===== src/rtl/tempsens_sequencer.sv =====
// Measurement sequencer for the ring-oscillator temperature sensor: gated count
// windows, 2^LOG2_AVG averaging, and two-byte UART streaming of the result.
module tempsens_sequencer #(
  parameter int unsigned WIDTH          = 16,
  parameter int unsigned WINDOW_CYCLES  = 1000,
  parameter int unsigned LOG2_AVG       = 3,
  parameter int unsigned HOLDOFF_CYCLES = 10000
) (
  input  logic             clk,
  input  logic             reset,
  input  logic             start,
  input  logic             auto_en,
  input  logic [WIDTH-1:0] count,
  input  logic             tx_busy,
  output logic             osc_en,
  output logic             cnt_clear,
  output logic             tx_start,
  output logic [7:0]       tx_data,
  output logic [WIDTH-1:0] result,
  output logic             result_valid,
  output logic             busy
);

  localparam int unsigned ACC_W  = WIDTH + LOG2_AVG;
  localparam int unsigned WCNT_W = (WINDOW_CYCLES > 2) ? $clog2(WINDOW_CYCLES) : 1;
  localparam int unsigned HCNT_W = (HOLDOFF_CYCLES > 1) ? $clog2(HOLDOFF_CYCLES) : 1;
  localparam logic [4:0]        KLAST = 5'((1 << LOG2_AVG) - 1);
  localparam logic [WCNT_W-1:0] WLAST = WCNT_W'(WINDOW_CYCLES - 1);
  localparam logic [HCNT_W-1:0] HLAST = HCNT_W'(HOLDOFF_CYCLES - 1);

  typedef enum logic [3:0] {
    IDLE, CLEAR, GATE, LATCH, DONE, SEND_LO, WAIT_LO, SEND_HI, WAIT_HI, HOLDOFF
  } state_t;

  state_t             state;
  logic [4:0]         k;
  logic [ACC_W-1:0]   acc;
  logic [ACC_W-1:0]   sum;
  logic [WCNT_W-1:0]  wcnt;
  logic [HCNT_W-1:0]  hcnt;
  logic [2:0]         tcnt;
  logic               seen;
  logic               byte_done;
  logic [15:0]        res16;

  generate
    if (WIDTH >= 16) begin : g_res_trunc
      always_comb res16 = result[15:0];
    end else begin : g_res_pad
      always_comb res16 = {{(16 - WIDTH){1'b0}}, result};
    end
  endgenerate

  always_comb begin
    sum = acc + ACC_W'(count);
    // A byte is finished once the UART has been seen busy and released, or
    // if it never signalled busy within four cycles of tx_start.
    byte_done = !tx_busy && (seen || tcnt == 3'd3);
  end

  always_ff @(posedge clk) begin
    if (reset) begin
      state        <= IDLE;
      k            <= '0;
      acc          <= '0;
      wcnt         <= '0;
      hcnt         <= '0;
      tcnt         <= '0;
      seen         <= 1'b0;
      osc_en       <= 1'b0;
      cnt_clear    <= 1'b0;
      tx_start     <= 1'b0;
      tx_data      <= '0;
      result       <= '0;
      result_valid <= 1'b0;
      busy         <= 1'b0;
    end else begin
      cnt_clear    <= 1'b0;
      tx_start     <= 1'b0;
      result_valid <= 1'b0;
      case (state)
        IDLE: begin
          k   <= '0;
          acc <= '0;
          if (start || auto_en) begin
            state     <= CLEAR;
            cnt_clear <= 1'b1;
            busy      <= 1'b1;
          end
        end
        CLEAR: begin
          osc_en <= 1'b1;
          wcnt   <= '0;
          state  <= GATE;
        end
        GATE: begin
          if (wcnt == WLAST) begin
            osc_en <= 1'b0;
            state  <= LATCH;
          end else begin
            wcnt <= wcnt + 1'b1;
          end
        end
        LATCH: begin
          acc <= sum;
          // The average is registered here so result and result_valid are
          // both visible during the DONE cycle.
          if (k == KLAST) begin
            result       <= WIDTH'(sum >> LOG2_AVG);
            result_valid <= 1'b1;
            state        <= DONE;
          end else begin
            k         <= k + 1'b1;
            cnt_clear <= 1'b1;
            state     <= CLEAR;
          end
        end
        DONE: begin
          k     <= '0;
          acc   <= '0;
          state <= SEND_LO;
        end
        SEND_LO: begin
          if (!tx_busy) begin
            tx_data  <= res16[7:0];
            tx_start <= 1'b1;
            tcnt     <= '0;
            seen     <= 1'b0;
            state    <= WAIT_LO;
          end
        end
        WAIT_LO: begin
          if (byte_done) begin
            state <= SEND_HI;
          end else begin
            if (tx_busy) seen <= 1'b1;
            tcnt <= tcnt + 1'b1;
          end
        end
        SEND_HI: begin
          if (!tx_busy) begin
            tx_data  <= res16[15:8];
            tx_start <= 1'b1;
            tcnt     <= '0;
            seen     <= 1'b0;
            state    <= WAIT_HI;
          end
        end
        WAIT_HI: begin
          if (byte_done) begin
            if (auto_en) begin
              hcnt  <= '0;
              state <= HOLDOFF;
            end else begin
              busy  <= 1'b0;
              state <= IDLE;
            end
          end else begin
            if (tx_busy) seen <= 1'b1;
            tcnt <= tcnt + 1'b1;
          end
        end
        HOLDOFF: begin
          if (!auto_en) begin
            busy  <= 1'b0;
            state <= IDLE;
          end else if (hcnt == HLAST) begin
            cnt_clear <= 1'b1;
            state     <= CLEAR;
          end else begin
            hcnt <= hcnt + 1'b1;
          end
        end
        default: state <= IDLE;
      endcase
    end
  end

endmodule

===== config.mk =====
export PLATFORM = ihp-sg13g2
export DESIGN_NAME = tempsens_sequencer
export DESIGN_NICKNAME = d
export VERILOG_FILES = /design/src/rtl/tempsens_sequencer.sv
export SDC_FILE = /design/constraint.sdc
export NUM_CORES = 1
export LEC_CHECK = 0
export ABC_AREA = 1
export BUFFER_PORTS_ARGS = -buffer_cell sg13g2_buf_2
export CAP_MARGIN = 20
export CORE_MARGIN = 18
export CORE_UTILIZATION = 64
export CTS_BUF_LIST = sg13g2_buf_8 sg13g2_buf_16
export CTS_CLUSTER_DIAMETER = 50
export DETAILED_ROUTE_END_ITERATION = 10
export PLACE_DENSITY = 0.94
export RECOVER_POWER = 25
export REMOVE_ABC_BUFFERS = 1
export SYNTH_ARGS = -nofsm -noshare
export SYNTH_HDL_FRONTEND = slang
export SYNTH_SLANG_ARGS = --single-unit

===== constraint.sdc =====
create_clock -name clk -period 2.9 [get_ports clk]
set_input_delay 0.145 -clock clk [delete_from_list [all_inputs] [get_ports clk]]
set_output_delay 0.145 -clock clk [all_outputs]
set_load 0.02 [all_outputs]

==> results by group, run 1 <==
Global route
  – Largest net degree at the start of global routing: 17
  – Overflow after GRT: 0
  – Gr usage total: 10.5%
  – Vias in the first global route: 4,402
  – Initial antenna violation count: 0
  – Global-route wire length before repair: 28,200 µm

Synth
  – Ys Warns: 1
  – Count leader, synth: nand2_1
  – Yosys top cell area share: 48.6%
  – Synth cell count leaders: nand2_1, dfrbpq_1, inv_1
  – Largest area contributor in the netlist: dfrbpq_1
  – Post-Synthesis Cell Area: 8570 µm²
  – Post-Syn Instances: 596
  – Library cells used by synthesis: 28
  – Sequential area share after synthesis: 48.6%
  – Seq cells post-synth: 85
  – Main flop type after synthesis: dfrbpq_1
  – Syn Area/Cell: 14.4 µm²
  – Top cells by area, synth: dfrbpq_1, nand2_1, a21oi_1, nor2_1, inv_1

Die
  – Core area: 13,100 µm²
  – Chip width: 152 µm
  – Cell Rows: 30
  – Die area: 23,000 µm²
  – I/O pin cnt: 50
  – Tapcells: 0
  – Initial core utilization: 65.6%
  – Chip height: 152 µm

STA
  – Setup violators final: 0
  – Least-Margin Pin Slew: 468 ps
  – Post-Route Setup TNS: 0 ps
  – Final Hold Vio Count: 0
  – RSZ-0062 raised after global routing: no
  – Fin crit period: 1930 ps
  – F_max: 517 MHz
  – Setup Skew: 2.80 ps
  – Slew Viols, Final: 0
  – Fin crit share: 66.7%
  – Max-slew headroom: 81.3%
  – Max-fanout violation count: 1

Clock network
  – # resized after CTS: 0
  – Clk buf depth: 2
  – Clock Pin Slew Worst Setup and Hold Paths: 30 ps
  – CTS tree: done
  – H-tree depth: 4
  – CTS buffer count: 17
  – Post-CTS Setup Inserts: 0
  – Cts hold-fix bufs: 0
  – Clk root buf: buf_8
  – Clk sinks: 85
  – Clk Latency, worst-skew pair: 290 ps

Setup path
  – CP Capture Type: flip-flop
  – Critical path's largest stage delay: 240 ps
  – Cell mode on critical path: inv_1
  – Critical path class: reg2reg
  – CP Buf/Inv Count: 5
  – Max FO, Critical Path: 6
  – Critical path data arrival time: 2090 ps
  – Critical-path cell list: inv_1 -> nor3_1 -> inv_1 -> nor2_1 -> nand2_1 -> nand2_1 -> buf_1 -> inv_1 -> buf_1 -> and3_1 -> nor2_1 -> nor3_1
  – Startpoint types: flip-flop
  – Worst EP required: 3060 ps
  – Slowest-stage cell, CP: dfrbpq_1
  – Delay-heaviest family, CP: simple AND/OR/NAND/NOR gates

Power
  – Part of the power in the clock network: 34.1%
  – Sw Ratio: 23.9%
  – Cell Pwr Density: 346 nW/µm²
  – Net Switching: 851 µW
  – Max VDD drop: 5.32 mV
  – Pint: 2.72 mW
  – Sequential power share: 49.3%
  – LEAKAGE: 234 nW
  – Gate power share: 16.6%
  – Total power: 3.57 mW

Finish
  – N_diodes: 0
  – Fin util: 79.0%
  – Register Area: 4160 µm²
  – # nets final: 775
  – Share of layout cells above drive strength 1: 8.78%
  – Layout area overhead: 20.4%
  – Fillers: 537
  – Area occupied by multi-input gates: 3730 µm²
  – Cell Count, Final, Fillers Out: 763
  – Cell area after layout: 10,300 µm²

Worst hold path
  – Worst Hold Class: in2reg

Placed design
  – Detailed Place HPWL: 13,200 µm
  – IO Port Bufs: 49
  – DP Cell Count: 735
  – Placer Congestion: 0.500
  – Placed cell area: 9560 µm²

Route
  – Drt drc: 0
  – First-pass DRT Iterations: 5
  – DR WL Metal4: 1670 µm
  – WL Metal2: 9050 µm
  – Iter 0 DRT Violations: 384
  – Drt total wl: 17,400 µm
  – WL per Instance: 22.9 µm
  – Drt via density: 6.00
  – Via count: 4,580
  – Metal3 wire length: 6720 µm
  – ANT nets after route: 0

Run status
  – Failing checks: fanout limit
  – Status: finished, violations left

Run
  – Max Cap Viol: 0
[cell type report]
type	count	share of cell area, %
clock buffer	17	7.26
tie	85	5.98
timing repair buffer	75	5.64
sequential	85	40.3
clock inverter	11	0.580
multi-input combinational	413	36.1
inverter	77	4.06
[power groups by stage]
stage | Combinational [mW] | Clock (mW) | Sequential (mW)
after global routing | 0.663 | 1.27 | 1.77
after CTS | 0.588 | 1.23 | 1.76
after floorplan | 0.372 | 0 | 1.78
after detailed placement | 0.575 | 0 | 1.77
final | 0.591 | 1.22 | 1.76
after global placement | 0.540 | 0 | 1.77
[cell usage in the layout (no fill, tap or decap)]
cell type and n:
buf_2 21, buf_1 54, nand2_1 98, nand3_1 15, tiehi 85, inv_1 88
nand2_2 23, buf_16 16, nor3_1 23, xor2_1 14, a221oi_1 14, a21o_1 1
a21oi_1 73, a22oi_1 6, xnor2_1 4, or2_2 1, dfrbpq_1 85, or2_1 4
nor4_1 2, o21ai_1 46, and3_1 5, nor2_1 62, buf_8 1, nor2b_1 7
nand4_1 2, nor2_2 3, a21oi_2 2, nand2b_1 6, and2_1 2
[flip-flops by register name, summed over array words and instances (netlist names)]
| name | cells |
|---|---|
| acc | 19 |
| busy | 1 |
| cnt_clear | 1 |
| hcnt | 14 |
| k | 5 |
| osc_en | 1 |
| result | 16 |
| result_valid | 1 |
| seen | 1 |
| state | 4 |
| tcnt | 3 |
| tx_data | 8 |
| tx_start | 1 |
| wcnt | 10 |
[through the flow]
stage,hold WS [ps],worst slack [ps]
2_1_floorplan,195,806
3_3_place_gp,263,1120
3_5_place_dp,265,999
4_1_cts,34.8,961
5_1_grt,40.4,673
6_report,56.8,966
[path summary, 6_finish.rpt]
kind / slack [ps] / cells past startpoint / endpoint / from
min: 60 / 3 / seen / tx_busy
max reg2reg: 970 / 12 / hcnt[3] / state[3]
min reg2reg: 300 / 1 / wcnt[9] / wcnt[9]
max: 970 / 12 / hcnt[3] / state[3]
[logic make-up (layout without fill, tap and decap cells)]
family,after synthesis,after routing,share of synthesized area [%]
xor+xnor,18,18,3.05
compound gates,142,142,16.2
flops,85,85,48.6
other cells,1,85,0.0847
buf+inv,97,180,7.81
simple gates,253,253,24.3
[worst reg2reg max path, stage delays in order (launching register included)]
cell,delay [ps]
dfrbpq_1,240
inv_1,90
nor3_1,210
inv_1,100
nor2_1,230
nand2_1,130
nand2_1,130
buf_1,160
inv_1,140
buf_1,140
and3_1,110
nor2_1,70
nor3_1,50
[layer usage]
layer | up-vias | part of all wire (%) | track usage (%)
Metal5 | - | 0.069 | 0
Metal4 | 7 | 9.5 | 1.36
Metal3 | 269 | 39 | 13.9
Metal2 | 2046 | 52 | 29.1
Metal1 | 2258 | - | -
Power figures use the tool's default switching activity.
==> run 2: changes to the inputs <==
CORE_UTILIZATION = 59   (was 64)
PLACE_DENSITY = 0.88   (was 0.94)
clock period = 2 ns   (was 2.9 ns; I/O delays follow)
==> results by group, run 2 (synthesis results as in run 1) <==
Clock network
  – Clock Pin Slew Worst Setup and Hold Paths: 30 ps
  – CTS buffer count: 17
  – CTS tree: done
  – # resized after CTS: 0
  – Clk Latency, worst-skew pair: 290 ps
  – Clk sinks: 85
  – Clk root buf: buf_8
  – Clk buf depth: 2
  – H-tree depth: 4

Global route
  – Gr usage total: 9.50%
  – Metal4 Use GR: 0.0376%
  – Grt Metal3 use: 12.8%
  – Global-route wire length before repair: 26,600 µm
  – GRT busiest layer: Metal2
  – Vias in the first global route: 4,285
  – Largest net degree at the start of global routing: 17
  – Initial antenna violation count: 0
  – Metal2 GRT Util: 26.8%
  – Overflow after GRT: 0

Power
  – Pint: 3.95 mW
  – Gate power share: 16.2%
  – LEAKAGE: 290 nW
  – Part of the power in the clock network: 34.1%
  – Sw Ratio: 23.2%
  – Sequential power share: 49.7%
  – Cell Pwr Density: 495 nW/µm²
  – Max VDD drop: 13.9 mV
  – Net Switching: 1.19 mW
  – Total power: 5.14 mW

STA
  – Fin crit period: 1860 ps
  – Max-fanout violation count: 1
  – F_max: 537 MHz
  – Slew Viols, Final: 0
  – Max-slew headroom: 84.8%
  – Setup Skew: 4.64 ps
  – Least-Margin Pin Slew: 380 ps
  – Fin crit share: 93.1%
  – Setup violators final: 0
  – Hold WS: 36.4 ps
  – Final Hold Vio Count: 0

Die
  – Chip height: 157 µm
  – Initial core utilization: 61.0%
  – Chip width: 157 µm
  – Core area: 14,100 µm²
  – Die area: 24,500 µm²
  – Tapcells: 0
  – I/O pin cnt: 50
  – Cell Rows: 31

Finish
  – Commonest non-fill, non-tap cell in the layout: nand2_1
  – Layout area overhead: 21.0%
  – Cell area after layout: 10,400 µm²
  – N_diodes: 0
  – Largest registers: acc: 19 flops, result: 16 flops, hcnt: 14 flops
  – # nets final: 779
  – Commonest non-fill, non-tap cells in the layout: nand2_1, inv_1, dfrbpq_1, tiehi, a21oi_1
  – Max FFs per register: 19
  – Largest reg by FF count: acc
  – Share of layout cells above drive strength 1: 9.26%

Setup path
  – Max FO, Critical Path: 4
  – R2r setup slk: 140 ps
  – Reg2Reg Capture Point: acc[18]
  – Critical-path cell list: nand2_2 -> o21ai_1 -> nand2_2 -> nand2_2 -> nand2_2 -> nand2_2 -> nand2_2 -> nand2_2 -> nand2_2 -> nand2_2 -> nand3_1 -> nand2_2 -> nand2_2 -> nand2_2 -> nand2_2 -> nand2_2 -> nand2_2 -> nand2_2 -> nand2_2 -> nand2_2 -> nand2_2 -> nand2_2 -> nand3_1 -> a21oi_2
  – Critical path class: reg2reg
  – Worst EP required: 2170 ps
  – Critical path data arrival time: 2030 ps
  – FF-to-FF Start: acc[0]
  – CP Capture Type: flip-flop
  – Startpoint types: flip-flop
  – Cell mode on critical path: nand2_2
  – Slowest-stage cell, CP: dfrbpq_1
  – Reg2Reg Depth: 24
  – Critical path's largest stage delay: 200 ps

Worst hold path
  – Worst Hold Class: in2reg
  – Worst Hold Depth: 3
  – Min-Delay Endpoint: acc[0]
  – Hold Crit Start: count[0]

Route
  – First-pass DRT Iterations: 5
  – Drt drc: 0
  – Drt via density: 5.72
  – Drt total wl: 16,300 µm
  – Iter 0 DRT Violations: 321
  – WL per Instance: 21.2 µm
  – ANT nets after route: 0
  – Via count: 4,384

Placed design
  – Detailed Place HPWL: 12,600 µm
  – Placer Congestion: 0.525
  – IO Port Bufs: 49
  – Placed cell area: 9580 µm²

Run status
  – Status: finished, violations left
  – Failing checks: fanout limit

Run
  – Max Cap Viol: 0
==> run 2: cell types whose count changed in the layout (fill, tap and decap cells not counted), sizes merged <==
cell	previous run	this run
dlygate4sd3	0	1
buf	92	95
==> run 2: metrics by stage <==
stage / util, % / instances / worst slack, ps / TNS, ps
5_1_grt: 73.8 / 767 / -32.9 / -111
2_1_floorplan: - / 660 / -94.0 / -242
6_report: 73.8 / 767 / 138 / 0
3_5_place_dp: 68.2 / 736 / 162 / 0
4_1_cts: 74.0 / 765 / 134 / 0
3_3_place_gp: 68.2 / 736 / 270 / 0
==> run 2: power by group through the flow <==
stage	Combinational (mW)	Sequential [mW]	Clock [mW]
finish	0.834	2.55	1.75
CTS	0.833	2.55	1.77
detailed placement	0.819	2.57	0
floorplan	0.539	2.57	0
global placement	0.789	2.57	0
global route	0.939	2.56	1.84
==> run 2: layout make-up <==
class	count	area [µm²]
clock inverter	11	59.9
inverter	77	419
fill	631	3690
tie	85	617
multi-input combinational	413	3730
sequential	85	4160
timing repair buffer	79	633
clock buffer	17	749
==> run 2: metal layers <==
| layer | vias up | share of wire (%) | wire (µm) |
|---|---|---|---|
| Metal1 | 2267 | - | - |
| Metal2 | 1931 | 57 | 9230 |
| Metal3 | 186 | 38 | 6140 |
| Metal4 | 0 | 5.6 | 910 |
| Metal5 | - | 0 | 0 |
==> run 2: worst max path at each step <==
| stage | start | endpoint | depth (start not counted) | slack [ps] |
|---|---|---|---|---|
| 2_1_floorplan | state[0] | k[3] | 8 | -90 |
| 3_3_place_gp | acc[0] | acc[16] | 23 | 270 |
| 3_5_place_dp | acc[0] | acc[17] | 24 | 160 |
| 4_1_cts | acc[0] | acc[18] | 24 | 130 |
| 5_1_grt | acc[0] | acc[16] | 23 | -30 |
| 6_report | acc[0] | acc[18] | 24 | 140 |
==> run 2: worst max-delay path: cells and delay by family (launching register included) <==
family,cells,cell delay (ps)
AOI/OAI and AO/OA,2,240
and+or+nand+nor,22,1290
DFF,1,200
==> run 2: what timing repair did <==
| item | 4_1_cts | 5_1_grt |
|---|---|---|
| setup endpoints to repair | 0 | 5 |
| hold buffers | 1 | 0 |
| endpoints found under the hold margin | 1 | 0 |
| setup buffers | 0 | 2 |
==> run 3: changes to the inputs <==
CAP_MARGIN = 15   (was 20)
REMOVE_ABC_BUFFERS = default   (was 1)
==> results by group, run 3 (synthesis results as in run 1) <==
Placed design
  – Placer Congestion: 0.487
  – Pre-CTS WS: 174 ps
  – Detailed Place HPWL: 12,300 µm
  – IO Port Bufs: 49
  – Placed cell area: 9580 µm²

Route
  – Metal3 wire length: 6080 µm
  – Iter 0 DRT Violations: 266
  – WL Metal2: 9380 µm
  – Via count: 4,467
  – First-pass DRT Iterations: 5
  – Drt via density: 5.80
  – ANT nets after route: 0
  – WL per Instance: 21.4 µm
  – DR WL Metal4: 1010 µm
  – Drt drc: 0
  – Drt total wl: 16,500 µm

Setup path
  – Critical path's largest stage delay: 200 ps
  – Worst EP required: 2170 ps
  – Critical-path cell list: nand2_2 -> o21ai_1 -> nand2_2 -> nand2_2 -> nand2_2 -> nand2_2 -> nand2_2 -> nand2_2 -> nand2_2 -> nand2_2 -> nand3_1 -> nand2_2 -> nand2_2 -> nand2_2 -> nand2_2 -> nand2_2 -> nand2_2 -> nand2_2 -> nand2_2 -> nand2_2 -> nand2_2 -> nand2_2 -> nand3_1 -> a21oi_2
  – CP Capture Type: flip-flop
  – Cell mode on critical path: nand2_2
  – Max FO, Critical Path: 4
  – Slowest-stage cell, CP: dfrbpq_1
  – CP Buf/Inv Count: 0
  – Critical path data arrival time: 2010 ps
  – Delay-heaviest family, CP: simple AND/OR/NAND/NOR gates
  – Critical path class: reg2reg
  – R2r setup slk: 160 ps
  – Startpoint types: flip-flop

Power
  – Cell Pwr Density: 495 nW/µm²
  – Max VDD drop: 7.71 mV
  – Pint: 3.94 mW
  – Total power: 5.15 mW
  – Sequential power share: 49.6%
  – Part of the power in the clock network: 34.3%
  – Sw Ratio: 23.4%
  – LEAKAGE: 293 nW
  – Net Switching: 1.20 mW
  – Gate power share: 16.1%

Worst hold path
  – Worst Hold Class: in2reg

Global route
  – Vias in the first global route: 4,306
  – Global-route wire length before repair: 27,000 µm
  – Overflow after GRT: 0
  – Gr usage total: 9.61%
  – Largest net degree at the start of global routing: 17
  – Initial antenna violation count: 0

Die
  – Tapcells: 0
  – I/O pin cnt: 50
  – Chip width: 157 µm
  – Die area: 24,500 µm²
  – Initial core utilization: 61.0%
  – Core area: 14,100 µm²
  – Chip height: 157 µm
  – Cell Rows: 31

Finish
  – Area occupied by multi-input gates: 3730 µm²
  – # nets final: 782
  – Commonest non-fill, non-tap cell in the layout: nand2_1
  – Register Area: 4160 µm²
  – Share of layout cells above drive strength 1: 9.09%
  – Fin util: 73.9%
  – Largest registers: acc: 19 flops, result: 16 flops, hcnt: 14 flops
  – N_diodes: 0
  – Max FFs per register: 19
  – Layout area overhead: 21.2%
  – Commonest non-fill, non-tap cells in the layout: nand2_1, inv_1, dfrbpq_1, tiehi, a21oi_1
  – Fillers: 623
  – Cell area after layout: 10,400 µm²
  – Largest reg by FF count: acc

STA
  – Setup Skew: 5.92 ps
  – Setup violators final: 0
  – Fin crit period: 1840 ps
  – Fin crit share: 91.9%
  – Least-Margin Pin Slew: 331 ps
  – Post-Route Setup TNS: 0 ps
  – Fin worst setup slack: 162 ps
  – Slew Viols, Final: 0
  – Max-fanout violation count: 1
  – Max-slew headroom: 86.8%
  – F_max: 544 MHz
  – Final Hold Vio Count: 0
  – RSZ-0062 raised after global routing: no

Clock network
  – Clk buf depth: 2
  – Clk Latency, worst-skew pair: 290 ps
  – Clk root buf: buf_8
  – CTS buffer count: 17
  – Clock Pin Slew Worst Setup and Hold Paths: 30 ps
  – CTS tree: done
  – Clk sinks: 85
  – H-tree depth: 4

Run status
  – Status: finished, violations left
  – Failing checks: fanout limit

Run
  – Max Cap Viol: 0
## run 3: changes by cell type in the layout (fill, tap and decap cells not counted)
cell    previous run  this run
buf_1             53        58
buf_2             24        23
buf_4              1         0
nor2_1            62        61
nor2_2             3         4
## run 3: layer usage
| layer | global-route usage [%] | vias to the layer above | share of wire (%) |
|---|---|---|---|
| Metal2 | 27.2 | 2003 | 57 |
| Metal4 | 0.263 | 0 | 6.1 |
| Metal1 | - | 2275 | - |
| Metal3 | 12.7 | 189 | 37 |
| Metal5 | 0 | - | 0 |
## run 3: worst register-to-register path, stage delays in order (launching register included)
cell and delay (ps):
dfrbpq_1 200, nand2_2 70, o21ai_1 190, nand2_2 90, nand2_2 50, nand2_2 50, nand2_2 50, nand2_2 50
nand2_2 50, nand2_2 60, nand2_2 40, nand3_1 80, nand2_2 60, nand2_2 50, nand2_2 50, nand2_2 50
nand2_2 50, nand2_2 50, nand2_2 40, nand2_2 50, nand2_2 60, nand2_2 80, nand2_2 50, nand3_1 90
a21oi_2 70
## run 3: layout make-up
class	count	area share (%)
clock inverter	11	0.576
clock buffer	17	7.21
timing repair buffer	82	6.22
tie	85	5.94
inverter	77	4.03
multi-input combinational	413	35.9
sequential	85	40.1
## run 3: timing repair
| item | CTS | global route |
|---|---|---|
| hold buffers | 1 | 0 |
| resized for setup | 0 | 1 |
| endpoints found under the hold margin | 1 | 0 |
| setup buffers | 0 | 4 |
| endpoints found under the setup margin | 0 | 2 |
## run 3: through the flow
| stage | hold WS, ps | cells |
|---|---|---|
| finish | 28.6 | 770 |
| detailed placement | 265 | 737 |
| CTS | 14.8 | 766 |
| floorplan | 207 | 680 |
| global placement | 263 | 737 |
| global route | 11.4 | 770 |
## run 3: power by group through the flow
stage,Combinational (mW),Clock (mW),Sequential (mW)
2_1_floorplan,0.642,0,2.57
3_3_place_gp,0.780,0,2.56
3_5_place_dp,0.810,0,2.57
4_1_cts,0.821,1.79,2.55
5_1_grt,0.932,1.85,2.56
6_report,0.829,1.77,2.55
## run 3: final timing paths
kind	startpoint	to	cells after the start
worst max register to register	acc[0]	acc[18]	24
worst min register to register	wcnt[9]	wcnt[9]	1
worst max-delay path	acc[0]	acc[18]	24
worst min-delay path	tx_busy	seen	3
